--- src/rtl/load_store_unit.sv ---
`default_nettype none
// ============================================================================
// Module   : load_store_unit
// Brief    : RV32I load/store unit, IDLE/ACCESS/RESP handshake with fault checks
// Revision : 1.0 - initial release
// ============================================================================
module load_store_unit #(
  parameter int DATA_WIDTH = 32
) (
  input  logic                  clk,
  input  logic                  rst_n,
  input  logic                  req_valid_i,
  output logic                  req_ready_o,
  input  logic                  req_is_store_i,
  input  logic [2:0]            req_funct3_i,
  input  logic [DATA_WIDTH-1:0] req_addr_i,
  input  logic [DATA_WIDTH-1:0] req_wdata_i,
  output logic                  resp_valid_o,
  input  logic                  resp_ready_i,
  output logic [DATA_WIDTH-1:0] resp_rdata_o,
  output logic                  resp_misalign_o,
  output logic                  resp_illegal_o,
  output logic [DATA_WIDTH-1:0] mem_addr_o,
  output logic [DATA_WIDTH-1:0] mem_wr_data_o,
  output logic [2:0]            mem_funct3_o,
  output logic                  mem_write_o,
  output logic                  mem_read_o,
  input  logic [DATA_WIDTH-1:0] mem_rd_data_i
);

  typedef enum logic [1:0] {
    IDLE   = 2'd0,
    ACCESS = 2'd1,
    RESP   = 2'd2
  } state_t;

  state_t                  r_state;
  state_t                  w_state_next;
  logic                    r_is_store;
  logic [2:0]              r_funct3;
  logic [DATA_WIDTH-1:0]   r_addr;
  logic [DATA_WIDTH-1:0]   r_wdata;

  logic                    w_accept;
  logic                    w_illegal;
  logic                    w_misalign;
  logic                    w_go;
  logic [7:0]              w_byte;
  logic [15:0]             w_half;
  logic [DATA_WIDTH-1:0]   w_load;

  assign w_accept = req_valid_i && (r_state == IDLE);

  always_ff @(posedge clk) begin
    if (!rst_n) begin
      r_state <= IDLE;
    end else begin
      r_state <= w_state_next;
    end
  end

  always_comb begin
    w_state_next = r_state;
    req_ready_o  = 1'b0;
    resp_valid_o = 1'b0;
    case (r_state)
      IDLE: begin
        req_ready_o = 1'b1;
        if (req_valid_i) w_state_next = ACCESS;
      end
      ACCESS: w_state_next = RESP;
      RESP: begin
        resp_valid_o = 1'b1;
        if (resp_ready_i) w_state_next = IDLE;
      end
      default: w_state_next = IDLE;
    endcase
  end

  // Request fields are captured once and held until the unit returns to IDLE
  always_ff @(posedge clk) begin
    if (!rst_n) begin
      r_is_store <= 1'b0;
      r_funct3   <= 3'b000;
      r_addr     <= '0;
      r_wdata    <= '0;
    end else if (w_accept) begin
      r_is_store <= req_is_store_i;
      r_funct3   <= req_funct3_i;
      r_addr     <= req_addr_i;
      r_wdata    <= req_wdata_i;
    end
  end

  // Misalignment is only reported when the code is legal, so one flag at most
  always_comb begin
    if (r_is_store) begin
      w_illegal = !(r_funct3 inside {3'b000, 3'b001, 3'b010});
    end else begin
      w_illegal = !(r_funct3 inside {3'b000, 3'b001, 3'b010, 3'b100, 3'b101});
    end
    w_misalign = 1'b0;
    if (!w_illegal) begin
      case (r_funct3[1:0])
        2'b01:   w_misalign = r_addr[0];
        2'b10:   w_misalign = |r_addr[1:0];
        default: w_misalign = 1'b0;
      endcase
    end
  end

  assign w_go = (r_state == ACCESS) && !w_illegal && !w_misalign;

  always_comb begin
    mem_addr_o    = '0;
    mem_wr_data_o = '0;
    mem_funct3_o  = 3'b000;
    mem_write_o   = 1'b0;
    mem_read_o    = 1'b0;
    if (w_go) begin
      mem_addr_o    = r_addr;
      mem_wr_data_o = r_wdata;
      mem_funct3_o  = r_funct3;
      mem_write_o   = r_is_store;
      mem_read_o    = !r_is_store;
    end
  end

  always_comb begin
    case (r_addr[1:0])
      2'b00:   w_byte = mem_rd_data_i[7:0];
      2'b01:   w_byte = mem_rd_data_i[15:8];
      2'b10:   w_byte = mem_rd_data_i[23:16];
      default: w_byte = mem_rd_data_i[31:24];
    endcase
    w_half = r_addr[1] ? mem_rd_data_i[31:16] : mem_rd_data_i[15:0];
    case (r_funct3)
      3'b000:  w_load = {{(DATA_WIDTH-8){w_byte[7]}}, w_byte};
      3'b001:  w_load = {{(DATA_WIDTH-16){w_half[15]}}, w_half};
      3'b100:  w_load = {{(DATA_WIDTH-8){1'b0}}, w_byte};
      3'b101:  w_load = {{(DATA_WIDTH-16){1'b0}}, w_half};
      default: w_load = mem_rd_data_i;
    endcase
  end

  // Response registers load only in ACCESS, so they hold through a RESP stall
  always_ff @(posedge clk) begin
    if (!rst_n) begin
      resp_rdata_o    <= '0;
      resp_misalign_o <= 1'b0;
      resp_illegal_o  <= 1'b0;
    end else if (r_state == ACCESS) begin
      resp_rdata_o    <= (w_go && !r_is_store) ? w_load : '0;
      resp_misalign_o <= w_misalign;
      resp_illegal_o  <= w_illegal;
    end
  end

endmodule
`default_nettype wire

--- config.mk ---
export PLATFORM = asap7
export DESIGN_NAME = load_store_unit
export DESIGN_NICKNAME = d
export VERILOG_FILES = /design/src/rtl/load_store_unit.sv
export SDC_FILE = /design/constraint.sdc
export NUM_CORES = 1
export LEC_CHECK = 0
export ABC_AREA = 1
export BUFFER_PORTS_ARGS = -buffer_cell BUFx2_ASAP7_75t_R
export CAP_MARGIN = 30
export CORE_MARGIN = 2
export CORE_UTILIZATION = 30
export CORNER = TC
export CTS_BUF_LIST = BUFx4_ASAP7_75t_R BUFx8_ASAP7_75t_R
export DETAILED_ROUTE_END_ITERATION = 16
export PLACE_DENSITY_LB_ADDON = 0.08
export RECOVER_POWER = 25
export SLEW_MARGIN = 20
export SYNTH_ARGS = -nofsm -noshare
export SYNTH_HDL_FRONTEND = slang
export SYNTH_SLANG_ARGS = --single-unit
export TNS_END_PERCENT = 20
--- constraint.sdc ---
# times in ps, capacitances in fF
create_clock -name clk -period 340 [get_ports clk]
set_input_delay 17 -clock clk [delete_from_list [all_inputs] [get_ports clk]]
set_output_delay 17 -clock clk [all_outputs]
set_load 1 [all_outputs]
Word level (Yosys, flattened, before mapping). Index checks and enable logic that the tools add are counted.

Eq/ne operators: 12. Muxes and demuxes: 17. Reductions and logical operators: 16.

Operator list (count): 32-bit case mux with 4 select lines (1); 32-bit 2-to-1 mux (3); 8-bit case mux with 3 select lines (1); 16-bit 2-to-1 mux (1); 2-bit by 1-bit == test with 1-bit output (second input constant) (3); 2-bit == test (second input constant) (3); 3-bit == test (second input constant) (2); 1-bit 2-to-1 mux (6); 2-bit case mux with 3 select lines (1); 1-bit zero test (5); 5-bit nonzero test (1); 1-bit logical AND (4); 2-bit zero test (2); 2-bit 2-to-1 mux (2); 2-bit != test (second input constant) (2); 3-bit by 1-bit == test with 1-bit output (second input constant) (1); 3-bit by 2-bit == test with 1-bit output (second input constant) (1); 3-bit zero test (1); 3-bit 2-to-1 mux (1); 3-bit nonzero test (1); 1-bit case mux with 2 select lines (1); 2-bit AND reduction (1); 2-bit OR reduction (1).

Bits in registers: 104. Input bits: 104. Output and inout bits: 105. Logic and storage cells: 53.

Depth between registers and ports, before layout. Gate-level depths: netlist (run 1).

Word-level depth: 9. Gate-level depth with buffers: 9. Mapped depth without buffers: 8.

Least setup slack after synthesis (run 1). Ideal clock, no wire load.

Path kind: reg-to-reg. Start: register r_funct3[0]. End: register resp_rdata_o[15]. Setup time: 21.5 ps. Arrival: 255.5 ps. Required time: 318.5 ps. Setup slack: 63.0 ps. Stages on the path, launching flop included: 9. Buffers on the path: 1. Clock period less this slack: 277.0 ps. Cells stage by stage: DFFHQNx1 > INVx1 > OAI21x1 > AOI21x1 > NAND3x2 > INVx4 > BUFx12f > OAI21x1 > AOI21x1.

Cells in the longest elaborated chain, start to end: 9. Elaborated cells on any way between the ends: 21. Those cells by class: eq/ne (6); mux (5); reduce/logical (10).

RTL lines: start: declaration (line 40) `logic [2:0] r_funct3;`; start signal: assignment (line 89) `r_funct3 <= req_funct3_i;`; 3-bit by 1-bit == test with 1-bit output, or another cell as far along (line 98, 100, 137); 5-bit nonzero test or 3-bit nonzero test (tied branches) (line 100, 98); 1-bit zero test (on tied branches) (line 100, 98); 1-bit 2-to-1 mux (line 97) `if (r_is_store) begin`; 1-bit 2-to-1 mux or 1-bit zero test (tied branches) (line 103, 112); 1-bit zero test or 1-bit logical AND (tied branches) (line 112) `assign w_go = (r_state == ACCESS) && !w_illegal && !w_misalign;`; 1-bit logical AND (line 112); 1-bit logical AND (line 153) `resp_rdata_o <= (w_go && !r_is_store) ? w_load : '0;`; 32-bit 2-to-1 mux * (line 153); end signal: assignment (line 153); end: declaration (line 20) `output logic [DATA_WIDTH-1:0] resp_rdata_o,`.

Every way passes the cells marked *; elsewhere a longest branch is shown, timed or not. A chain may end at the register's enable or synchronous reset.

Final worst setup path (run 1).
Start: register r_funct3[0]. End: output mem_addr_o[8].

Cells in the longest elaborated chain, start to end: 8. Elaborated cells on any way between the ends: 19. Those cells by class: eq/ne (6); mux (4); reduce/logical (9).

RTL lines: 3-bit by 1-bit == test with 1-bit output, or another cell as far along (line 98, 100); 5-bit nonzero test or 3-bit nonzero test (tied branches) (line 100, 98); 1-bit zero test (on tied branches) (line 100, 98); 1-bit 2-to-1 mux (line 97); 1-bit 2-to-1 mux or 1-bit zero test (tied branches) (line 103, 112); 1-bit zero test or 1-bit logical AND (tied branches) (line 112); 1-bit logical AND * (line 112); 32-bit 2-to-1 mux * (line 120) `if (w_go) begin`; end: declaration (line 23) `output logic [DATA_WIDTH-1:0] mem_addr_o,`.

Marked as above.

==> results.ini, run 1 <==
[floorplanning]
die_height_um=20.7
core_area_um2=274
die-width_um=20.7
start_util_pct=30.6
io_pins=209
dieArea_um2=429
rows=61

[timing]
worstMarginPinSlew_ps=166
rsz0062_at_grt=yes
fmax_mhz=2980
worst_slack_ps=4.70
post-route-period-util_pct=98.6
max_slew_margin_pct=48.1
finalHoldViolCount=0
layout_min_cycle_time_ps=335
drv_slew=0
skew_ps=5.85
setup_viol=0

[synthesis]
synthTopCellsByArea=DFFHQNx1 36%, OA21x2 17%, AND3x1 7.4%, INVx1 6.2%, AOI21x1 5.7%
postSynth.asyncResetShare_pct=0
synth_area_per_cell_um2=0.117
syn_area_um2=83.7
ys_seq_area_share_pct=36.2
synth_top_cell_area_share_pct=36.2
synthCells=715
ys_types=23
synth_nets=819
yosysTopAreaCell=DFFHQNx1
ys_top_cells_by_count=141 x OA21x2, 119 x INVx1, 104 x DFFHQNx1
ys_ff_latch=104
yosysMostFrequentCell=OA21x2
yosysWarnings=1
synth-main-ff-cell=DFFHQNx1

[cts]
cts_tree=done
path_clk_slew_ps=31
clk_latency_ps=69
numClockSinks=104
cts_root_buffer=BUFx4
cts_buffers=9
ctsLongestPathBuffers=2
htreeDepth=3

[detailed_routing]
wl_mm=2.71
antenna_left=0
avgViaCountPerCell=6.15
via_count=7845
drtIter0Drc=123
drc=0
dr.pass1.iters=4
wl_per_cell_um=2.13

[global_routing]
grt_pass1_vias=7539
grt_pass1_wl_mm=4.02
groute.usage.overall_pct=7.33
grt_max_degree=73
grt-ovfl-total=0

[final_layout]
nets=1253
area_growth_pct=43.6
drive_gt1_share_pct=57.9
antennaDiodeCount=0
utilization_pct=43.9
fill_cells=1492

[power_and_ir_drop]
vdd_drop_max_uv=2290
p_leak_uw=0.114
p_per_area_nw_per_um2=7640

[critical_path]
start_kind=flip-flop
critical_path_class=reg2out
worstPathArrival_ps=318
cpMostUsedCell=AOI21x1
crit_path_end_kind=primary output
max_stage_delay_ps=62
path_max_fanout=69
path_cells=BUFx3 -> AOI21x1 -> AOI21x1 -> BUFx12 -> AND3x1 -> BUFx2
worstPathRequired_ps=323
crit_slowest_cell=DFFHQNx1

[placement]
dpl.hpwl_mm=1.86
place_congestion=0.538
place_ws_ps=42.2
placement.io_buffers=208

[run_status]
outcome=finished, final reports clean

[job]
cap_violations=0

[min_path]
hold_path.class=in2reg

## power breakdown
group	switching [uW]	leakage, uW	internal, uW
combinational	161	0.0887	161
sequential	10.1	0.0234	398
clock	129	0.00165	60.1
total	300	0.114	618
## stage by stage
step / cells / TNS [ps] / cell area, um2 / total power, uW / hold WS (ps)
final: 1275 / 0 / 120 / 918 / 3.88
after global routing: 1275 / -98.3 / 120 / 950 / 1.32
after CTS: 1227 / -3.07 / 116 / 911 / -14.8
after detailed placement: 1006 / 0 / 99.5 / 683 / 40.7
after global placement: 1006 / 0 / 99.5 / 682 / 40.4
after floorplan: 715 / 0 / 83.7 / 629 / 19.6
## per-layer routing
| layer | GRT usage, % | routed length, um |
|---|---|---|
| M2 | 14.8 | 1000 |
| M3 | 14.4 | 1270 |
| M4 | 3.86 | 285 |
| M5 | 2.88 | 150 |
| M6 | 0 | 0 |
| M7 | 0 | 0 |
## area by class of cell
| cell class | count | area, um2 | share of cell area, % |
|---|---|---|---|
| clock inverters | 5 | 0.408 | 0.340 |
| clock buffers | 10 | 1.02 | 0.849 |
| flip-flops and latches | 104 | 30.3 | 25.2 |
| repair buffers | 477 | 35.8 | 29.8 |
| repair inverters | 1 | 0.0875 | 0.0728 |
| inverters | 121 | 5.48 | 4.56 |
| well taps | 122 | 3.56 | 2.96 |
| multi-input cells | 435 | 43.4 | 36.2 |
## worst max-delay path: cells and delay by family, from the launching register on
kind	cells	cell delay, ps
AOI/OAI and AO/OA	2	40
and+or+nand+nor	1	35
buffers and inverters	3	93
DFF	1	62
## cell usage in the layout (no fill, tap or decap)
cell and instances:
AND3x1 71, OAI22x1 3, AND2x2 22, INVx5 1, OAI21x1 38, INVx2 4
AO22x1 1, OR3x1 1, BUFx4 10, NAND2x2 4, AOI211x1 3, DFFHQNx1 103
NAND2x1 52, OA211x2 1, BUFx3 15, BUFx10 1, AO21x1 21, NOR2x1 34
INVx8 1, OA21x2 141, INVx3 1, BUFx12 2, BUFx4f 2, AOI21x1 41
BUFx2 453, INVx1 116, DFFHQNx2 1, XNOR2x1 1, NAND3x2 1, INVx4 4
BUFx6f 4
## path summary, 6_finish.rpt
| check | start | slack, ps | end | cells past startpoint |
|---|---|---|---|---|
| setup / recovery | r_funct3[0] | 5 | mem_addr_o[8] | 6 |
| hold / removal | mem_rd_data_i[11] | 4 | resp_rdata_o[11] | 6 |
| setup reg to reg | r_state[1] | 36 | r_addr[19] | 5 |
| hold reg to reg | resp_rdata_o[20] | 69 | resp_rdata_o[20] | 3 |
## cells by family after synthesis
family                 after synthesis  synth area share, %
AO/OA/AOI/OAI                      249                 31.8
AND/OR/NAND/NOR                    185                 19.9
buffers and inverters              176                 11.9
flip-flops                         104                 36.2
XOR/XNOR                             1                0.209
## state kept, by name, summed over array words and instances (netlist names)
| signal | cells |
|---|---|
| r_is_store | 1 |
| r_addr | 32 |
| resp_rdata_o | 32 |
| r_state | 2 |
| r_wdata | 32 |
| resp_misalign_o | 1 |
| r_funct3 | 3 |
| resp_illegal_o | 1 |
## repair_timing
item,CTS,global route
setup buffers,1,4
gates cloned,0,4
hold buffers,205,40
endpoints found under the hold margin,101,38
resized for setup,12,9
pin swaps,1,3
endpoints found under the setup margin,69,69
No activity file was read; power rests on OpenSTA's default activity.
==> run 2: changes to the inputs <==
- clock period: 340 -> 433 ps (I/O delays scaled with it)
==> results.ini, run 2 (synthesized netlist as in run 1, its figures left out) <==
[critical_path]
rr_worst_depth=5  ; unchanged
reg2reg_from=r_state[1]
cp-endpoint=mem_read_o
critPathLaunch=r_addr[1]
worstPathRequired_ps=411  ; +88 ps
worstPathArrival_ps=377  ; +59 ps
ff2ff_setup_slack_ps=77  ; +41 ps
start_kind=flip-flop
critical_path_class=reg2out
path_max_fanout=26  ; -62%
reg2reg_to=r_wdata[7]
crit_path_end_kind=primary output

[final_layout]
drive_gt1_share_pct=55.1  ; -2.9 points
fill_cells=1488  ; -0.27%
nets=1183  ; -5.6%
top_regs=r_addr (32), r_wdata (32), resp_rdata_o (32)
final_common_cell=BUFx2
antennaDiodeCount=0  ; unchanged
mostFrequentLayoutCells=397 x BUFx2, 141 x OA21x2, 117 x INVx1, 104 x DFFHQNx1, 71 x AND3x1
area_growth_pct=36.8

[power_and_ir_drop]
p_per_area_nw_per_um2=6170  ; -19%
p_total_uw=706  ; -23%
vdd_drop_max_uv=2490  ; +8.7%
p_leak_uw=0.105  ; -7.6%

[floorplanning]
die-width_um=20.7  ; unchanged
rows=61  ; unchanged
dieArea_um2=429  ; unchanged
start_util_pct=30.6  ; unchanged
core_area_um2=274  ; unchanged
io_pins=209  ; unchanged
die_height_um=20.7  ; unchanged

[detailed_routing]
wl_per_cell_um=2.17  ; +1.9%
wl_m3_mm=1.20  ; -5.7%
wl_m2_um=986  ; -1.7%
dr.pass1.iters=4  ; unchanged
drc=0  ; unchanged
avgViaCountPerCell=6.25  ; +1.6%
wl_mm=2.61  ; -3.7%
drtIter0Drc=105  ; -15%
antenna_left=0  ; unchanged
wl_m4_um=303  ; +6.3%
via_count=7541  ; -3.9%

[global_routing]
grt_pass1_vias=7228  ; -4.1%
grt_pass1_wl_mm=3.95  ; -1.8%
grt-ovfl-total=0  ; unchanged
grt_max_degree=69  ; -5.5%
groute.usage.overall_pct=7.19  ; -0.14 points

[timing]
layout_min_cycle_time_ps=399
fin_tns_setup_ps=0  ; unchanged
post-route-period-util_pct=92.2
finalHoldViolCount=0  ; unchanged
worstMarginPinSlew_ps=273  ; +107 ps
setup_viol=0  ; unchanged
max_slew_margin_pct=14.8  ; -33 points
fmax_mhz=2510
skew_ps=6.50  ; +0.654 ps
drv_slew=0  ; unchanged
rsz0062_at_grt=no

[cts]
ctsLongestPathBuffers=2  ; unchanged
path_clk_slew_ps=34  ; +3 ps
htreeDepth=3  ; unchanged
cts_root_buffer=BUFx4
numClockSinks=104  ; unchanged
cts_tree=done
cts_buffers=9  ; unchanged
clk_latency_ps=69  ; about the same

[job]
cap_violations=0  ; unchanged

[placement]
dpl.hpwl_mm=1.88  ; +1.3%
place_congestion=0.551  ; +2.5%
placement.io_buffers=208  ; unchanged

[min_path]
worstHoldPathCells=5  ; -1
min_from=mem_rd_data_i[28]
hold_path.class=in2reg

[run_status]
outcome=finished, final reports clean

-- run 2: cell type report --
class	count	area [um2]	area share, %
Sequential cell	104	30.3	26.5
Inverter	121	5.41	4.72
Clock inverter	6	0.729	0.637
Tap cell	122	3.56	3.11
Multi-Input combinational cell	435	43.4	37.9
Timing Repair Buffer	408	30.0	26.2
Clock buffer	10	1.02	0.891
-- run 2: how the worst min path moves through the flow --
| stage | to |
|---|---|
| 2_1_floorplan | r_state[0] |
| 3_3_place_gp | r_state[0] |
| 3_5_place_dp | r_state[0] |
| 4_1_cts | r_wdata[15] |
| 5_1_grt | r_wdata[15] |
| 6_report | resp_rdata_o[28] |
-- run 2: routing by layer --
metal	up-vias	part of all wire, %	global-route usage, %
M3	434	46	14.1
M1	3029	-	-
M4	114	12	4.01
M2	3964	38	14.8
M7	-	0	0
M5	0	4.7	2.29
M6	0	0	0
-- run 2: worst max-delay path: stages, from the launching register on --
cell and delay [ps]:
DFFHQNx1 100, OAI21x1 37, AOI21x1 26, NAND3x2 40, INVx4 47, BUFx2 41
-- run 2: timing repair --
item                                    in CTS  in global routing
hold buffers                               175                 12
endpoints found under the hold margin       95                 12
gates resized for setup                      0                  0
setup buffers                                0                  0
endpoints found under the setup margin       0                  0
-- run 2: report_power, final --
| group | total, uW | leakage, uW | internal [uW] | switching [uW] |
|---|---|---|---|---|
| logic | 230 | 0.0799 | 111 | 119 |
| clock network | 155 | 0.00180 | 49.0 | 106 |
| registers | 321 | 0.0234 | 312 | 8.89 |
| total | 706 | 0.105 | 472 | 234 |
-- run 2: through the flow --
stage                     area (um2)  utilization, %  setup slack (ps)  cells  hold slack (ps)
final                            115            41.8              33.9   1206             1.23
after global routing             115            41.8              12.4   1206            0.165
after floorplan                 83.7               -               156    715             24.2
after CTS                        114            41.5              36.0   1194           0.0123
after detailed placement        99.2            36.2              93.6   1003             44.1
after global placement          99.2            36.2              98.4   1003             43.6
